`src/rtl/ice_bus_pkg.sv`:
```
// Shared definitions for the ice slave-output bus arbiter: state encoding,
// index-width helper and the default watchdog limit.
package ice_bus_pkg;

  typedef enum logic [1:0] {
    ARB_IDLE    = 2'd0,
    ARB_GRANT   = 2'd1,
    ARB_RELEASE = 2'd2
  } arb_state_e;

  // A grant may be held this many cycles before the watchdog revokes it.
  localparam int unsigned DefaultTimeoutCyc = 32'h0000_FFFF;

  // Width of an encoded device index; never narrower than one bit.
  function automatic int unsigned idx_w(input int unsigned n);
    return (n <= 2) ? 1 : $clog2(n);
  endfunction

endpackage

```
`src/rtl/ice_bus_rr_pick.sv`:
```
// Combinational masked priority picker. Searches upward from start_i + 1,
// wrapping modulo NUM_DEV. Fixed priority is the same search with the start
// forced to NUM_DEV-1, so index 0 is examined first.
module ice_bus_rr_pick
  import ice_bus_pkg::*;
#(
  parameter int unsigned NUM_DEV = 7,
  localparam int unsigned IDX_W  = idx_w(NUM_DEV)
) (
  input  logic [NUM_DEV-1:0] req_i,
  input  logic [IDX_W-1:0]   start_i,
  input  logic               rr_mode_i,
  output logic [NUM_DEV-1:0] winner_o,
  output logic [IDX_W-1:0]   idx_o,
  output logic               valid_o
);

  logic [IDX_W-1:0] start;
  logic [IDX_W:0]   cand;   // one spare bit holds start + k before the wrap
  logic             found;

  // First requester at or after start+1 (mod NUM_DEV) wins.
  always_comb begin
    start    = rr_mode_i ? start_i : IDX_W'(NUM_DEV - 1);
    cand     = '0;
    found    = 1'b0;
    winner_o = '0;
    idx_o    = '0;
    for (int unsigned k = 1; k <= NUM_DEV; k++) begin
      cand = {1'b0, start} + (IDX_W + 1)'(k);
      if (cand >= (IDX_W + 1)'(NUM_DEV)) begin
        cand = cand - (IDX_W + 1)'(NUM_DEV);
      end
      if (!found && req_i[cand[IDX_W-1:0]]) begin
        found                       = 1'b1;
        winner_o[cand[IDX_W-1:0]]   = 1'b1;
        idx_o                       = cand[IDX_W-1:0];
      end
    end
    valid_o = found;
  end

endmodule

```
`src/rtl/ice_bus_arbiter.sv`:
```
// Frame-level arbiter for the ice slave-output bus. One requester owns the bus
// from grant until its tail latch (or request drop), followed by one dead
// cycle. A watchdog revokes grants held too long.
// Optional: define ICE_BUS_ARB_GRANT_STATS_EN for per-device saturating grant
// counters (grant_count) with a synchronous stats_clear.
module ice_bus_arbiter
  import ice_bus_pkg::*;
#(
  parameter int unsigned NUM_DEV     = 7,
  parameter int unsigned TIMEOUT_W   = 16,
  parameter int unsigned TIMEOUT_CYC = DefaultTimeoutCyc,
  localparam int unsigned IDX_W      = idx_w(NUM_DEV)
) (
  input  logic                 clk,
  input  logic                 reset_n,
  input  logic [NUM_DEV-1:0]   sl_arb_request,
  input  logic                 sl_latch_tail,
  input  logic                 rr_mode,
  output logic [NUM_DEV-1:0]   sl_arb_grant,
  output logic [IDX_W-1:0]     grant_idx,
  output logic                 busy,
  output logic                 arb_timeout,
`ifdef ICE_BUS_ARB_GRANT_STATS_EN
  input  logic                 stats_clear,
  output logic [8*NUM_DEV-1:0] grant_count,
`endif
  output logic [IDX_W-1:0]     timeout_idx
);

  localparam logic [TIMEOUT_W-1:0] TimeoutLast = TIMEOUT_W'(TIMEOUT_CYC - 1);

  arb_state_e             state_q, state_d;
  logic [NUM_DEV-1:0]     grant_q, grant_d;
  logic [IDX_W-1:0]       grant_idx_q, grant_idx_d;
  logic [IDX_W-1:0]       rr_ptr_q, rr_ptr_d;
  logic [TIMEOUT_W-1:0]   wdog_q, wdog_d;
  logic                   tout_q, tout_d;
  logic [IDX_W-1:0]       tout_idx_q, tout_idx_d;

  logic [NUM_DEV-1:0]     pick_winner;
  logic [IDX_W-1:0]       pick_idx;
  logic                   pick_valid;
  logic                   owner_req;
  logic                   grant_issue;

  ice_bus_rr_pick #(
    .NUM_DEV (NUM_DEV)
  ) u_pick (
    .req_i     (sl_arb_request),
    .start_i   (rr_ptr_q),
    .rr_mode_i (rr_mode),
    .winner_o  (pick_winner),
    .idx_o     (pick_idx),
    .valid_o   (pick_valid)
  );

  // Next-state logic for the arbitration FSM, watchdog and timeout reporting.
  always_comb begin
    state_d     = state_q;
    grant_d     = grant_q;
    grant_idx_d = grant_idx_q;
    rr_ptr_d    = rr_ptr_q;
    wdog_d      = wdog_q;
    tout_d      = 1'b0;
    tout_idx_d  = tout_idx_q;
    grant_issue = 1'b0;
    // Owner still requesting; a drop is an abort and ends the frame like a tail.
    owner_req   = |(sl_arb_request & grant_q);
    unique case (state_q)
      ARB_IDLE: begin
        if (pick_valid) begin
          grant_issue = 1'b1;
          grant_d     = pick_winner;
          grant_idx_d = pick_idx;
          wdog_d      = '0;
          if (rr_mode) begin
            rr_ptr_d = pick_idx;
          end
          state_d = ARB_GRANT;
        end
      end
      ARB_GRANT: begin
        if (sl_latch_tail || !owner_req) begin
          grant_d     = '0;
          grant_idx_d = '0;
          state_d     = ARB_RELEASE;
        end else if (wdog_q == TimeoutLast) begin
          grant_d     = '0;
          grant_idx_d = '0;
          tout_d      = 1'b1;
          tout_idx_d  = grant_idx_q;
          state_d     = ARB_RELEASE;
        end else if (wdog_q != '1) begin
          wdog_d = wdog_q + 1'b1;
        end
      end
      ARB_RELEASE: begin
        state_d = ARB_IDLE;
      end
      default: begin
        grant_d     = '0;
        grant_idx_d = '0;
        state_d     = ARB_IDLE;
      end
    endcase
  end

  // Arbiter state registers.
  always_ff @(posedge clk or negedge reset_n) begin
    if (!reset_n) begin
      state_q     <= ARB_IDLE;
      grant_q     <= '0;
      grant_idx_q <= '0;
      rr_ptr_q    <= IDX_W'(NUM_DEV - 1);
      wdog_q      <= '0;
      tout_q      <= 1'b0;
      tout_idx_q  <= '0;
    end else begin
      state_q     <= state_d;
      grant_q     <= grant_d;
      grant_idx_q <= grant_idx_d;
      rr_ptr_q    <= rr_ptr_d;
      wdog_q      <= wdog_d;
      tout_q      <= tout_d;
      tout_idx_q  <= tout_idx_d;
    end
  end

  assign sl_arb_grant = grant_q;
  assign grant_idx    = grant_idx_q;
  assign busy         = (state_q == ARB_GRANT);
  assign arb_timeout  = tout_q;
  assign timeout_idx  = tout_idx_q;

`ifdef ICE_BUS_ARB_GRANT_STATS_EN
  logic [NUM_DEV-1:0][7:0] cnt_q, cnt_d;

  // Per-device saturating grant counters; clear beats a same-cycle increment.
  always_comb begin
    cnt_d = cnt_q;
    for (int unsigned i = 0; i < NUM_DEV; i++) begin
      if (stats_clear) begin
        cnt_d[i] = '0;
      end else if (grant_issue && pick_winner[i] && (cnt_q[i] != 8'hFF)) begin
        cnt_d[i] = cnt_q[i] + 8'd1;
      end
    end
  end

  // Grant counter registers.
  always_ff @(posedge clk or negedge reset_n) begin
    if (!reset_n) begin
      cnt_q <= '0;
    end else begin
      cnt_q <= cnt_d;
    end
  end

  assign grant_count = cnt_q;
`endif

endmodule
```
`config.mk`:
```
export PLATFORM = asap7
export DESIGN_NAME = ice_bus_arbiter
export DESIGN_NICKNAME = d
export VERILOG_FILES = /design/src/rtl/ice_bus_pkg.sv /design/src/rtl/ice_bus_rr_pick.sv /design/src/rtl/ice_bus_arbiter.sv
export SDC_FILE = /design/constraint.sdc
export NUM_CORES = 1
export LEC_CHECK = 0
export ABC_AREA = 0
export BUFFER_PORTS_ARGS = -buffer_cell BUFx2_ASAP7_75t_R
export CAP_MARGIN = 20
export CORE_UTILIZATION = 40
export CORNER = TC
export CTS_CLUSTER_SIZE = 40
export DETAILED_ROUTE_END_ITERATION = 16
export GPL_ROUTABILITY_DRIVEN = 0
export PLACE_DENSITY = 0.63
export SLEW_MARGIN = 15
export SYNTH_ARGS = -nofsm -noshare
export SYNTH_HDL_FRONTEND = slang
export SYNTH_SLANG_ARGS = --single-unit
```
`constraint.sdc`:
```
# times in ps, capacitances in fF
create_clock -name clk -period 627 [get_ports clk]
set_input_delay 0 -clock clk [delete_from_list [all_inputs] [get_ports clk]]
set_output_delay 0 -clock clk [all_outputs]
set_load 1 [all_outputs]
```
Word level (Yosys, flattened, before mapping)

Cells that the tools add are included.

Output and inout port bits: 15
Bits in registers: 35
Bits of input ports: 11

Add/sub/neg operators: 15
$lt $le $gt $ge: 21
Bitwise gates (word level): 9
Reduce and logical (&&, ||, !) cells: 29
Multiplexer cells: 77
Equal/unequal tests: 9

Operator list:

| cell                                                                                 | number |
|---|---|
| 7-bit 2-to-1 mux                                                                     | 10 |
| 16-bit 2-to-1 mux                                                                    | 4 |
| 3-bit 2-to-1 mux                                                                     | 18 |
| 7-bit OR                                                                             | 6 |
| 16-bit one-hot mux with 2 select lines                                               | 1 |
| 4-bit by 3-bit greater-or-equal comparator with 1-bit output (second input constant) | 7 |
| 3-bit by 4-bit less-than comparator with 1-bit output (second input constant)        | 7 |
| 1-bit 2-to-1 mux                                                                     | 24 |
| 1-bit binary-select mux with 3-bit select                                            | 7 |
| 1-bit demux with 3-bit select                                                        | 7 |
| 3-bit by 1-bit greater-or-equal comparator with 1-bit output (second input constant) | 7 |
| 7-bit one-hot mux with 3 select lines                                                | 1 |
| 3-bit subtractor (second input constant)                                             | 7 |
| 16-bit by 1-bit adder with 16-bit output (second input constant)                     | 1 |
| 3-bit by 3-bit adder with 4-bit output (second input constant)                       | 4 |
| 16-bit == test (second input constant)                                               | 1 |
| 16-bit inequality test (second input constant)                                       | 1 |
| 1-bit logical AND                                                                    | 13 |
| 3-bit one-hot mux with 3 select lines                                                | 1 |
| 3-bit AND reduction                                                                  | 3 |
| 3-bit by 2-bit adder with 4-bit output (second input constant)                       | 2 |
| 7-bit AND                                                                            | 1 |
| 1-bit logical NOT                                                                    | 7 |
| 7-bit OR reduction                                                                   | 1 |
| other kinds (14)                                                                     | 19 |

Logic depth before layout (Yosys ltp)

Gate-level depths: netlist of the first run.

Depth in word-level cells: 27
Gate-level depth with buffers: 15

Modules after synthesis

Synthesis of the first run repeated with hierarchy kept, for this count alone.

Cells, all modules: 445
Area, all modules: 56.220 um^2

By module, submodules not included:

| module          | times used | seq. area each (um^2) | cells each | area each (um^2) |
|---|---|---|---|---|
| ice_bus_arbiter | 1          | 13.268                | 199        | 30.137 |
| ice_bus_rr_pick | 1          | 0.000                 | 246        | 26.084 |

Worst setup path before layout of the first run

Ideal clock, no wire load.

Kind: register to register
Start point: reg rr_ptr_q[2]
End point: reg wdog_q[9]
Stages on the path, launching flop included: 14
Data arrival time: 396.6 ps
Setup slack: 201.9 ps
Buffers on the path: 4
Clock period less this slack: 425.1 ps
Cell sequence: DFFASRHQNx1 -> BUFx6f -> AND2x2 -> AO22x1 -> AO222x2 -> AO21x1 -> AO21x1 -> OR5x1 -> BUFx6f -> AO21x1 -> BUFx6f -> BUFx12f -> OA21x2 -> OAI21x1

Cells in the longest elaborated chain, start to end: 27
Elaborated cells between the ends (all ways): 64
Those cells by class: 14 x add/sub; 7 x order compare; 1 x eq/ne; 29 x mux; 13 x reduce/logical

Ends and longest elaborated chain:

| what                                                                                                    | line                                         | text |
|---|---|---|
| from (decl)                                                                                             | ice_bus_arbiter.sv:35                        | `logic [IDX_W-1:0] rr_ptr_q, rr_ptr_d;` |
| from (signal assigned)                                                                                  | ice_bus_arbiter.sv:114                       | `rr_ptr_q <= IDX_W'(NUM_DEV - 1);` |
| from (signal assigned)                                                                                  | ice_bus_arbiter.sv:122                       | `rr_ptr_q <= rr_ptr_d;` |
| 3-bit 2-to-1 mux *                                                                                      | ice_bus_rr_pick.sv:24                        | `start = rr_mode_i ? start_i : IDX_W'(NUM_DEV - 1);` |
| 3-bit by 1-bit adder with 4-bit output                                                                  | ice_bus_rr_pick.sv:30                        | `cand = {1'b0, start} + (IDX_W + 1)'(k);` |
| 4-bit by 3-bit greater-or-equal comparator with 1-bit output / 3-bit subtractor (equally long branches) | ice_bus_rr_pick.sv:31, ice_bus_rr_pick.sv:32 |  |
| 3-bit 2-to-1 mux                                                                                        | ice_bus_rr_pick.sv:31                        | `if (cand >= (IDX_W + 1)'(NUM_DEV)) begin` |
| 1-bit binary-select mux with 3-bit select                                                               | ice_bus_rr_pick.sv:34                        | `if (!found && req_i[cand[IDX_W-1:0]]) begin` |
| 1-bit 2-to-1 mux (implied by the code)                                                                  | ice_bus_rr_pick.sv:34                        |  |
| 1-bit 2-to-1 mux                                                                                        | ice_bus_rr_pick.sv:34                        |  |
| 1-bit logical NOT                                                                                       | ice_bus_rr_pick.sv:34                        |  |
| [... 11 more ...]                                                                                       | -                                            |  |
| 1-bit logical NOT                                                                                       | ice_bus_rr_pick.sv:34                        |  |
| 1-bit logical AND                                                                                       | ice_bus_rr_pick.sv:34                        |  |
| 1-bit 2-to-1 mux                                                                                        | ice_bus_rr_pick.sv:34                        |  |
| 1-bit logical NOT                                                                                       | ice_bus_rr_pick.sv:34                        |  |
| 1-bit logical AND                                                                                       | ice_bus_rr_pick.sv:34                        |  |
| 1-bit 2-to-1 mux *                                                                                      | ice_bus_rr_pick.sv:34                        |  |
| 2-bit inequality test (no source line) *                                                                | -                                            |  |
| 5-bit AND reduction (no source line) *                                                                  | -                                            |  |
| to (signal assigned)                                                                                    | ice_bus_arbiter.sv:123                       | `wdog_q <= wdog_d;` |
| to (decl)                                                                                               | ice_bus_arbiter.sv:36                        | `logic [TIMEOUT_W-1:0] wdog_q, wdog_d;` |

Every way passes the cells marked *; elsewhere a longest branch is shown, timed or not. The select of a mux whose other input is x is not followed.
A chain may end at the register's enable or synchronous reset.

Final worst setup path of the first run

Start point: reg rr_ptr_q[0]
End point: reg wdog_q[15]

The elaborated chain is that of the path after synthesis.

==> impl_metrics.tcl, run 1 <==
set metrics [dict create \
    grt_pass1_wl_um 2100 \
    tightest_slew_ps 190 \
    drt_pass1_iterations 4 \
    syn_avg_cell_area_um2 0.123 \
    synthesis.area_um2 55.1 \
    yosysTopAreaCell "DFFASRHQNx1" \
    die-area_um2 189 \
    p_per_area_nw_per_um2 9500 \
    overflow 0 \
    place.port_buffers 25 \
    synth_cells 448 \
    row_count 43 \
    cpPeakStageDelay_ps 112 \
    synth_top_area_share 0.241 \
    setup_viol 0 \
    grt_pass1_vias 4113 \
    io_pins 26 \
    track_usage 0.0842 \
    yosysMostFrequentCell "AO21x1" \
    path_clk_slew_ps 23 \
    grt_setup_unrepaired "no" \
    wirelength_um 1330 \
    cp_top_family "compound AO/OA/AOI/OAI gates" \
    p_leak_nw 42.3 \
    diodes 0 \
    fmax_mhz 1720 \
    crit_required_ps 666 \
    yosysSeqAreaShare 0.241 \
    max-cap-violations 0 \
    hpwl_um 982 \
    clk_path_buf_depth 2 \
    ys_ff_latch 35 \
    coreArea_um2 135 \
    peakVddDrop_mv 1.83 \
    slew_headroom 0.406 \
    ant_nets 0 \
    finalCriticalPeriod_ps 581 \
    die_height_um 13.7 \
    cts_resized 0 \
    root_buffer "BUFx4" \
    ys_types 46 \
    crit_path_max_fanout 22 \
    synthTopCellsByCount "42 x AO21x1, 41 x AND2x2, 37 x INVx1, 35 x DFFASRHQNx1, 32 x OA21x2" \
    cts_inserted_buffers 5 \
    postLayoutCoreUtil 0.437 \
    fin_crit_sh 0.927 \
    yosys_warnings 1 \
    fin_nets 503 \
    fin_hold_ws_ps 5.78 \
    fillers 707 \
    vias 4670 \
    setup_tns_ps 0 \
    grt_max_degree 34 \
    synth.area.top_cells "DFFASRHQNx1 24%, AO21x1 6.7%, AND2x2 6.5%" \
    dr.first_iter.drc_count 192 \
    cts_sinks 35 \
    final-max-slew-violation-count 0 \
    initial_utilization 0.407 \
    start_kind "flip-flop" \
    crit_path_top_delay_cell "DFFASRHQNx1" \
    async_flop_share 1.00 \
    hp-class "input port to flip-flop" \
    drive_gt1_frac 0.327 \
    cp_cell_sequence "INVx3 -> OA21x2 -> OA222x2 -> AO21x1 -> AO221x1 -> OR5x1 -> AO21x1 -> NAND2x1 -> AO32x1" \
    status "completed" \
    synthFlopType "DFFASRHQNx1" \
    syn_to_final_growth_pct 7.24 \
    crit_top_cell "AO21x1" \
    hold_viol 0 \
    post_drt_wl_per_cell_um 2.29 \
    die_x_um 13.7 \
    worstSetupPathType "flip-flop to flip-flop" \
    via_per_inst 8.07 \
    end_kind "flip-flop" \
    cts_tree "done" \
    worst-path-buf-inv 1 \
    worst-endpoint-arrival_ps 620 \
    cts_max_level 2 \
    finClkSkew_ps 4.00 \
    drc 0 \
    insertion_delay_ps 57 \
]
## per-layer routing
metal | wire (µm) | share of wire | up-vias | GRT usage
M1 | - | - | 1711 | -
M5 | 34 | 0.026 | 0 | 0.0222
M2 | 484 | 0.36 | 2616 | 0.195
M4 | 133 | 0.10 | 30 | 0.0133
M7 | 0 | 0 | - | 0
M6 | 0 | 0 | 0 | 0
M3 | 675 | 0.51 | 313 | 0.176
## worst paths after layout
path	from	to	slack, ps	cells after the start
min in group asynchronous	reset_n	rr_ptr_q[2]	12	6
max reg2reg	rr_ptr_q[0]	wdog_q[15]	46	9
min	rr_mode	rr_ptr_q[2]	6	3
max in group asynchronous	reset_n	wdog_q[13]	543	6
min reg2reg	sl_arb_grant[0]	sl_arb_grant[0]	57	1
max	rr_ptr_q[0]	wdog_q[15]	46	9
## worst register-to-register path: stages (launching register included)
cell         delay [ps]
DFFASRHQNx1         112
INVx3                58
OA21x2               42
OA222x2              34
AO21x1               45
AO221x1              42
OR5x1                72
AO21x1               89
NAND2x1              38
AO32x1               31
## flip-flops by register name (all words and copies together), names as in the netlist
register,cells
rr_ptr_q,3
sl_arb_grant,7
timeout_idx,3
wdog_q,16
state_q,2
grant_idx,3
arb_timeout,1
## cell families after synthesis
logic type	synth area share
flops	0.241
simple gates	0.263
compound gates	0.382
xor+xnor	0.0116
other cells	0.000793
buf+inv	0.102
## report_power, final
group	leakage [nW]	internal (W)	switching, W
Sequential	5.29	0.0000726	0.0000201
Combinational	35.9	0.000184	0.000238
Clock	1.11	0.0000227	0.0000247
Total	42.3	0.000279	0.000283
## cell type report
cell class / instances / area, µm² / area share
Timing Repair Buffer: 38 / 2.86 / 0.0483
Tie cell: 35 / 1.53 / 0.0259
Clock inverter: 2 / 0.175 / 0.00296
Inverter: 41 / 1.88 / 0.0318
Tap cell: 86 / 2.51 / 0.0424
Clock buffer: 6 / 0.714 / 0.0121
Multi-Input combinational cell: 336 / 36.2 / 0.612
Sequential cell: 35 / 13.3 / 0.224
## cell usage in the layout (no fill, tap or decap), drive strengths merged, types with 10 or more instances in the layout
master	instances
AND2	41
AO221	15
AND3	25
DFFASRHQN	35
AO21	46
TIEHI	35
INV	43
NAND2	21
BUF	44
OR3	10
OA21	32
AO32	18
NOR2	18
OAI21	25
AND4	10
## through the flow
| stage | instances | setup slack [ps] | area, µm² | power (W) |
|---|---|---|---|---|
| floorplan | 482 | 202 | 56.6 | 0.000490 |
| global placement | 564 | 66.0 | 57.7 | 0.000510 |
| detailed placement | 564 | 56.4 | 57.7 | 0.000511 |
| CTS | 579 | 54.8 | 59.1 | 0.000559 |
| global route | 579 | 34.4 | 59.1 | 0.000582 |
| finish | 579 | 45.5 | 59.1 | 0.000562 |
## repair_timing
action | 4_1_cts | 5_1_grt
endpoints found under the hold margin | 36 | 0
hold buffers | 7 | 0
setup buffers | 0 | 0
endpoints found under the setup margin | 0 | 0
No activity file was read; power rests on OpenSTA's default activity.
==> run 2: changes to the inputs <==
==> constraint.sdc (replaced) <==
# times in ps, capacitances in fF
create_clock -name clk -period 702 [get_ports clk]
set_input_delay 0 -clock clk [delete_from_list [all_inputs] [get_ports clk]]
set_output_delay 0 -clock clk [all_outputs]
set_load 1 [all_outputs]
==> run 2 against run 1 <==
Against the previous run:
- worst setup slack better by 88 ps
- die area unchanged
- hold slack worse by 0.62 ps
- combinational power fell by 11%
- register-to-register slack improved by 88 ps
- final cell count down 0.17%
- critical endpoint unchanged
- largest power group unchanged
- highest routed layer unchanged
==> impl_metrics.tcl, run 2 (synthesized netlist as in run 1, its figures left out) <==
set metrics [dict create \
    status "completed" \
    ant_nets 0 \
    worst-endpoint-arrival_ps 606 \
    mostFrequentLayoutCells "42 x AO21x1, 41 x AND2x2, 37 x INVx1" \
    peakVddDrop_mv 1.56 \
    slew_headroom 0.394 \
    wl_m3_um 687 \
    fin_crit_sh 0.809 \
    final-max-slew-violation-count 0 \
    m4_length_um 137 \
    largest_reg_flops 16 \
    top_layer "M5" \
    dr.first_iter.drc_count 160 \
    grt_max_degree 37 \
    rrSetupSlack_ps 134 \
    fmax_mhz 1760 \
    rr_startpoint "rr_ptr_q[0]" \
    vias 4587 \
    path_clk_slew_ps 22 \
    place.port_buffers 25 \
    cts_sinks 35 \
    holdPathEnd "arb_timeout" \
    grt_pass1_wl_um 2090 \
    r2r_end "wdog_q[15]" \
    fillers 736 \
    fin_nets 502 \
    die-area_um2 189 \
    start_kind "flip-flop" \
    root_buffer "BUFx4" \
    post_drt_wl_per_cell_um 2.32 \
    worstSetupPathType "flip-flop to flip-flop" \
    wirelength_um 1340 \
    hold_viol 0 \
    syn_to_final_growth_pct 7.19 \
    p_leak_nw 42.2 \
    grt_setup_unrepaired "no" \
    cts_max_level 2 \
    tightest_slew_ps 194 \
    clk_path_buf_depth 2 \
    end_kind "flip-flop" \
    regMostFlops "wdog_q" \
    hp-class "input port to flip-flop" \
    crit_path_max_fanout 15 \
    initial_utilization 0.407 \
    drc 0 \
    min-delay-start "sl_latch_tail" \
    setup_viol 0 \
    drt_pass1_iterations 4 \
    postCtsSetupRepairBufs 0 \
    track_usage 0.0847 \
    drive_gt1_frac 0.325 \
    p_per_area_nw_per_um2 8490 \
    hpwl_um 989 \
    cts_inserted_buffers 5 \
    die_height_um 13.7 \
    grt_pass1_vias 3993 \
    m2Wirelength_um 493 \
    row_count 43 \
    final_common_cell "AO21x1" \
    r2r_cells 9 \
    via_per_inst 7.94 \
    crit_required_ps 740 \
    die_x_um 13.7 \
    insertion_delay_ps 56 \
    finClkSkew_ps 3.56 \
    finalCriticalPeriod_ps 568 \
    io_pins 26 \
    coreArea_um2 135 \
    cts_tree "done" \
    setup_tns_ps 0 \
    postLayoutCoreUtil 0.436 \
    hold_depth 4 \
    diodes 0 \
    max-cap-violations 0 \
    overflow 0 \
]
## run 2: cell type report
type,count,area [µm²],area share
Multi-Input combinational cell,336,36.2,0.612
Tie cell,35,1.53,0.0259
Inverter,41,1.88,0.0318
Clock inverter,1,0.0875,0.00148
Clock buffer,7,0.860,0.0146
Timing Repair Buffer,37,2.77,0.0469
Sequential cell,35,13.3,0.224
Tap cell,86,2.51,0.0424
## run 2: stage by stage
| stage | total power (W) | hold WS (ps) | area (µm²) | setup slack [ps] | std cells |
|---|---|---|---|---|---|
| global placement | 0.000453 | 33.6 | 57.6 | 146 | 563 |
| detailed placement | 0.000455 | 33.0 | 57.6 | 143 | 563 |
| finish | 0.000502 | 5.16 | 59.1 | 134 | 578 |
| floorplan | 0.000438 | -26.7 | 56.6 | 277 | 482 |
| CTS | 0.000499 | 4.51 | 59.1 | 141 | 578 |
| global route | 0.000520 | 4.83 | 59.1 | 120 | 578 |
## run 2: critical path, cell delays in order (launching register included)
cell	delay, ps
DFFASRHQNx1	105
BUFx3	51
OR4x1	42
OA222x2	34
AO21x1	45
AO221x1	42
OR5x1	72
AO21x1	87
NAND2x1	34
AO32x1	31
## run 2: timing repair
item,4_1_cts,5_1_grt
hold buffers,7,0
resized for setup,0,0
hold endpoints to repair,36,0
## run 2: worst max-delay path by stage
| stage | startpoint | to | slack, ps | depth (start not counted) |
|---|---|---|---|---|
| CTS | rr_ptr_q[0] | wdog_q[15] | 141 | 9 |
| floorplan | rr_ptr_q[2] | wdog_q[9] | 277 | 13 |
| detailed placement | rr_ptr_q[0] | wdog_q[15] | 143 | 9 |
| global placement | rr_ptr_q[0] | wdog_q[15] | 146 | 9 |
| finish | rr_ptr_q[0] | wdog_q[15] | 134 | 9 |
| global route | rr_ptr_q[1] | wdog_q[15] | 120 | 10 |
## run 2: routing by layer
layer,global-route usage,vias up
M1,-,1709
M2,0.202,2500
M3,0.177,357
M4,0.0112,21
M5,0.0189,0
M6,0,0
M7,0,-
## run 2: power by group
part	switching (W)	total (W)	leakage [nW]	internal, W
clock	0.0000206	0.0000436	1.18	0.0000230
sequential	0.0000174	0.0000823	5.29	0.0000649
combinational	0.000213	0.000376	35.8	0.000163
total	0.000251	0.000502	42.2	0.000251
==> run 3: changes to the inputs <==
--- a/config.mk
+++ b/config.mk
@@ -5,7 +5,7 @@
 export SDC_FILE = /design/constraint.sdc
 export NUM_CORES = 1
 export LEC_CHECK = 0
-export ABC_AREA = 0
+export ABC_AREA = 1
 export BUFFER_PORTS_ARGS = -buffer_cell BUFx2_ASAP7_75t_R
 export CAP_MARGIN = 20
 export CORE_UTILIZATION = 40
@@ -13,7 +13,7 @@
 export CTS_CLUSTER_SIZE = 40
 export DETAILED_ROUTE_END_ITERATION = 16
 export GPL_ROUTABILITY_DRIVEN = 0
-export PLACE_DENSITY = 0.63
+export PLACE_DENSITY = 0.62
 export SLEW_MARGIN = 15
 export SYNTH_ARGS = -nofsm -noshare
 export SYNTH_HDL_FRONTEND = slang
==> constraint.sdc (replaced) <==
# times in ps, capacitances in fF
create_clock -name clk -period 590 [get_ports clk]
set_input_delay 0 -clock clk [delete_from_list [all_inputs] [get_ports clk]]
set_output_delay 0 -clock clk [all_outputs]
set_load 1 [all_outputs]
==> run 3 against run 2 <==
Against the previous run:
- core utilization grew 2.0 points
- maximum frequency grew 4.7%
- via count shrank 4.4%
- hold slack lost 3.0 ps
- critical endpoint is now wdog_q[0]
- largest cell class unchanged
- largest power group unchanged
==> impl_metrics.tcl, run 3 <==
set metrics [dict create \
    rr_startpoint "rr_ptr_q[0]" \
    fin_crit_sh 0.920 \
    syn_avg_cell_area_um2 0.119 \
    io_pins 26 \
    post_drt_wl_per_cell_um 1.88 \
    dr.first_iter.drc_count 66 \
    ys_types 33 \
    drc 0 \
    worst-endpoint-arrival_ps 591 \
    yosysTopAreaCell "DFFASRHQNx1" \
    drive_gt1_frac 0.184 \
    largest_reg_flops 16 \
    wirelength_um 1240 \
    synth_top_area_share 0.225 \
    cts_resized 0 \
    yosysSeqAreaShare 0.225 \
    finalCriticalPeriod_ps 543 \
    grt_pass1_wl_um 2010 \
    r2r_cells 16 \
    hpwl_um 1020 \
    place.port_buffers 25 \
    row_count 44 \
    insertion_delay_ps 55 \
    synthFlopType "DFFASRHQNx1" \
    yosysMostFrequentCell "NOR2x1" \
    track_usage 0.0785 \
    regMostFlops "wdog_q" \
    vias 4384 \
    mostFrequentLayoutCells "97 x NOR2x1, 69 x INVx1, 66 x OAI21x1" \
    async_flop_share 1.00 \
    max-cap-violations 0 \
    crit_path_max_fanout 11 \
    setup_viol 0 \
    worst-path-buf-inv 5 \
    cts_max_level 2 \
    clk_path_buf_depth 2 \
    diodes 0 \
    crit_required_ps 638 \
    tightest_slew_ps 154 \
    die_x_um 14.2 \
    initial_utilization 0.411 \
    syn_to_final_growth_pct 11.2 \
    synthesis.area_um2 59.0 \
    die_height_um 14.2 \
    synthTopCellsByCount "97 x NOR2x1, 69 x INVx1, 66 x OAI21x1, 44 x NAND2x1" \
    finClkSkew_ps 3.74 \
    crit_path_start "rr_ptr_q[0]" \
    cts_inserted_buffers 5 \
    synth.area.top_cells "DFFASRHQNx1 22%, NOR2x1 14%, OAI21x1 13%" \
    final-max-slew-violation-count 0 \
    slew_headroom 0.519 \
    hp-class "input port to async pin" \
    die-area_um2 200 \
    end_kind "flip-flop" \
    ys_ff_latch 35 \
    path_clk_slew_ps 20 \
    drt_pass1_iterations 3 \
    crit_path_top_delay_cell "DFFASRHQNx1" \
    cp_cell_sequence "INVx4 -> NAND2x1 -> OAI21x1 -> INVx2 -> NOR2x2 -> INVx2 -> NAND3x1 -> AOI21x1 -> NOR2x1 -> INVx1 -> NOR3x2 -> NAND3x2 -> NAND2x2 -> NAND2x2 -> BUFx3 -> AOI21x1" \
    synth_cells 498 \
    yosys_warnings 1 \
    rrSetupSlack_ps 47 \
    r2r_end "wdog_q[0]" \
    fillers 740 \
    cpPeakStageDelay_ps 97 \
    peakVddDrop_mv 2.11 \
    worstSetupPathType "flip-flop to flip-flop" \
    start_kind "flip-flop" \
    p_per_area_nw_per_um2 9190 \
    hold_viol 0 \
    cts_sinks 35 \
    setup_tns_ps 0 \
    root_buffer "BUFx4" \
    cp_top_family "simple AND/OR/NAND/NOR gates" \
    p_total_w 0.000603 \
    grt_max_degree 34 \
    p_leak_nw 46.4 \
    final_common_cell "NOR2x1" \
    cts_tree "done" \
    fin_nets 581 \
    fmax_mhz 1840 \
    grt_setup_unrepaired "no" \
    overflow 0 \
    ant_nets 0 \
    via_per_inst 6.66 \
    coreArea_um2 144 \
    status "completed" \
    grt_pass1_vias 4055 \
]
[run 3: cell types whose count changed in the layout (fill, tap and decap cells not counted), moves of 18 or more]
cell     previous run  this run
AND2x2             41        19
AND3x1             25         7
AO21x1             42        22
AOI21x1             6        35
INVx1              37        69
NAND2x1            21        44
NAND3x1             1        29
NOR2x1             17        97
OA21x2             32        12
OAI21x1            25        66
[run 3: metrics by stage]
| step | hold WS (ps) | utilization | area (µm²) | worst slack, ps | cells |
|---|---|---|---|---|---|
| finish | 2.14 | 0.457 | 65.7 | 47.0 | 658 |
| global route | 4.71 | 0.457 | 65.7 | 24.0 | 658 |
| CTS | 2.77 | 0.457 | 65.7 | 49.9 | 658 |
| detailed placement | 33.1 | 0.448 | 64.3 | 47.2 | 645 |
| global placement | 33.6 | 0.448 | 64.3 | 54.2 | 645 |
| floorplan | -26.7 | - | 60.5 | 98.2 | 532 |
[run 3: cell type report]
class / count / area [µm²] / area share
Sequential cell: 35 / 13.3 / 0.202
Tap cell: 88 / 2.57 / 0.0391
Clock buffer: 7 / 0.889 / 0.0135
Inverter: 74 / 3.35 / 0.0511
Timing Repair Buffer: 41 / 3.13 / 0.0477
Multi-Input combinational cell: 378 / 40.9 / 0.623
Tie cell: 35 / 1.53 / 0.0233
[run 3: per-layer routing]
layer	up-vias	routed length [µm]	global-route usage
M1	1732	-	-
M2	2432	532	0.201
M3	203	596	0.156
M4	17	96	0.0135
M5	0	13	0.00904
M6	0	0	0
M7	-	0	0
[run 3: worst max path at each step]
stage,endpoint,slack (ps),cells after the start
finish,wdog_q[0],47,16
global route,wdog_q[0],24,16
CTS,grant_idx[1],50,16
detailed placement,wdog_q[11],47,15
global placement,rr_ptr_q[0],54,16
floorplan,wdog_q[9],98,16
[run 3: report_power, final]
part / switching [W] / leakage [nW] / total (W) / internal [W]
clock network: 0.0000223 / 1.14 / 0.0000503 / 0.0000280
logic: 0.000326 / 39.9 / 0.000470 / 0.000143
registers: 0.0000145 / 5.40 / 0.0000832 / 0.0000687
total: 0.000363 / 46.4 / 0.000603 / 0.000240
[run 3: worst register-to-register path: cells and delay by family (launching register included)]
family	cells	stage delay, ps
and+or+nand+nor	8	216
buffers and inverters	5	154
DFF	1	97
AOI/OAI and AO/OA	3	71
[run 3: logic make-up after synthesis]
| family | count (synthesis) | share of synthesized area |
|---|---|---|
| and+or+nand+nor | 227 | 0.401 |
| AOI/OAI and AO/OA | 144 | 0.273 |
| buffers and inverters | 84 | 0.0817 |
| DFF | 35 | 0.225 |
| xor gates and xnor gates | 7 | 0.0190 |
| other | 1 | 0.000741 |
[run 3: timing repair]
action	in CTS	in global routing
endpoints found under the hold margin	36	0
setup buffers	0	0
hold buffers	6	0
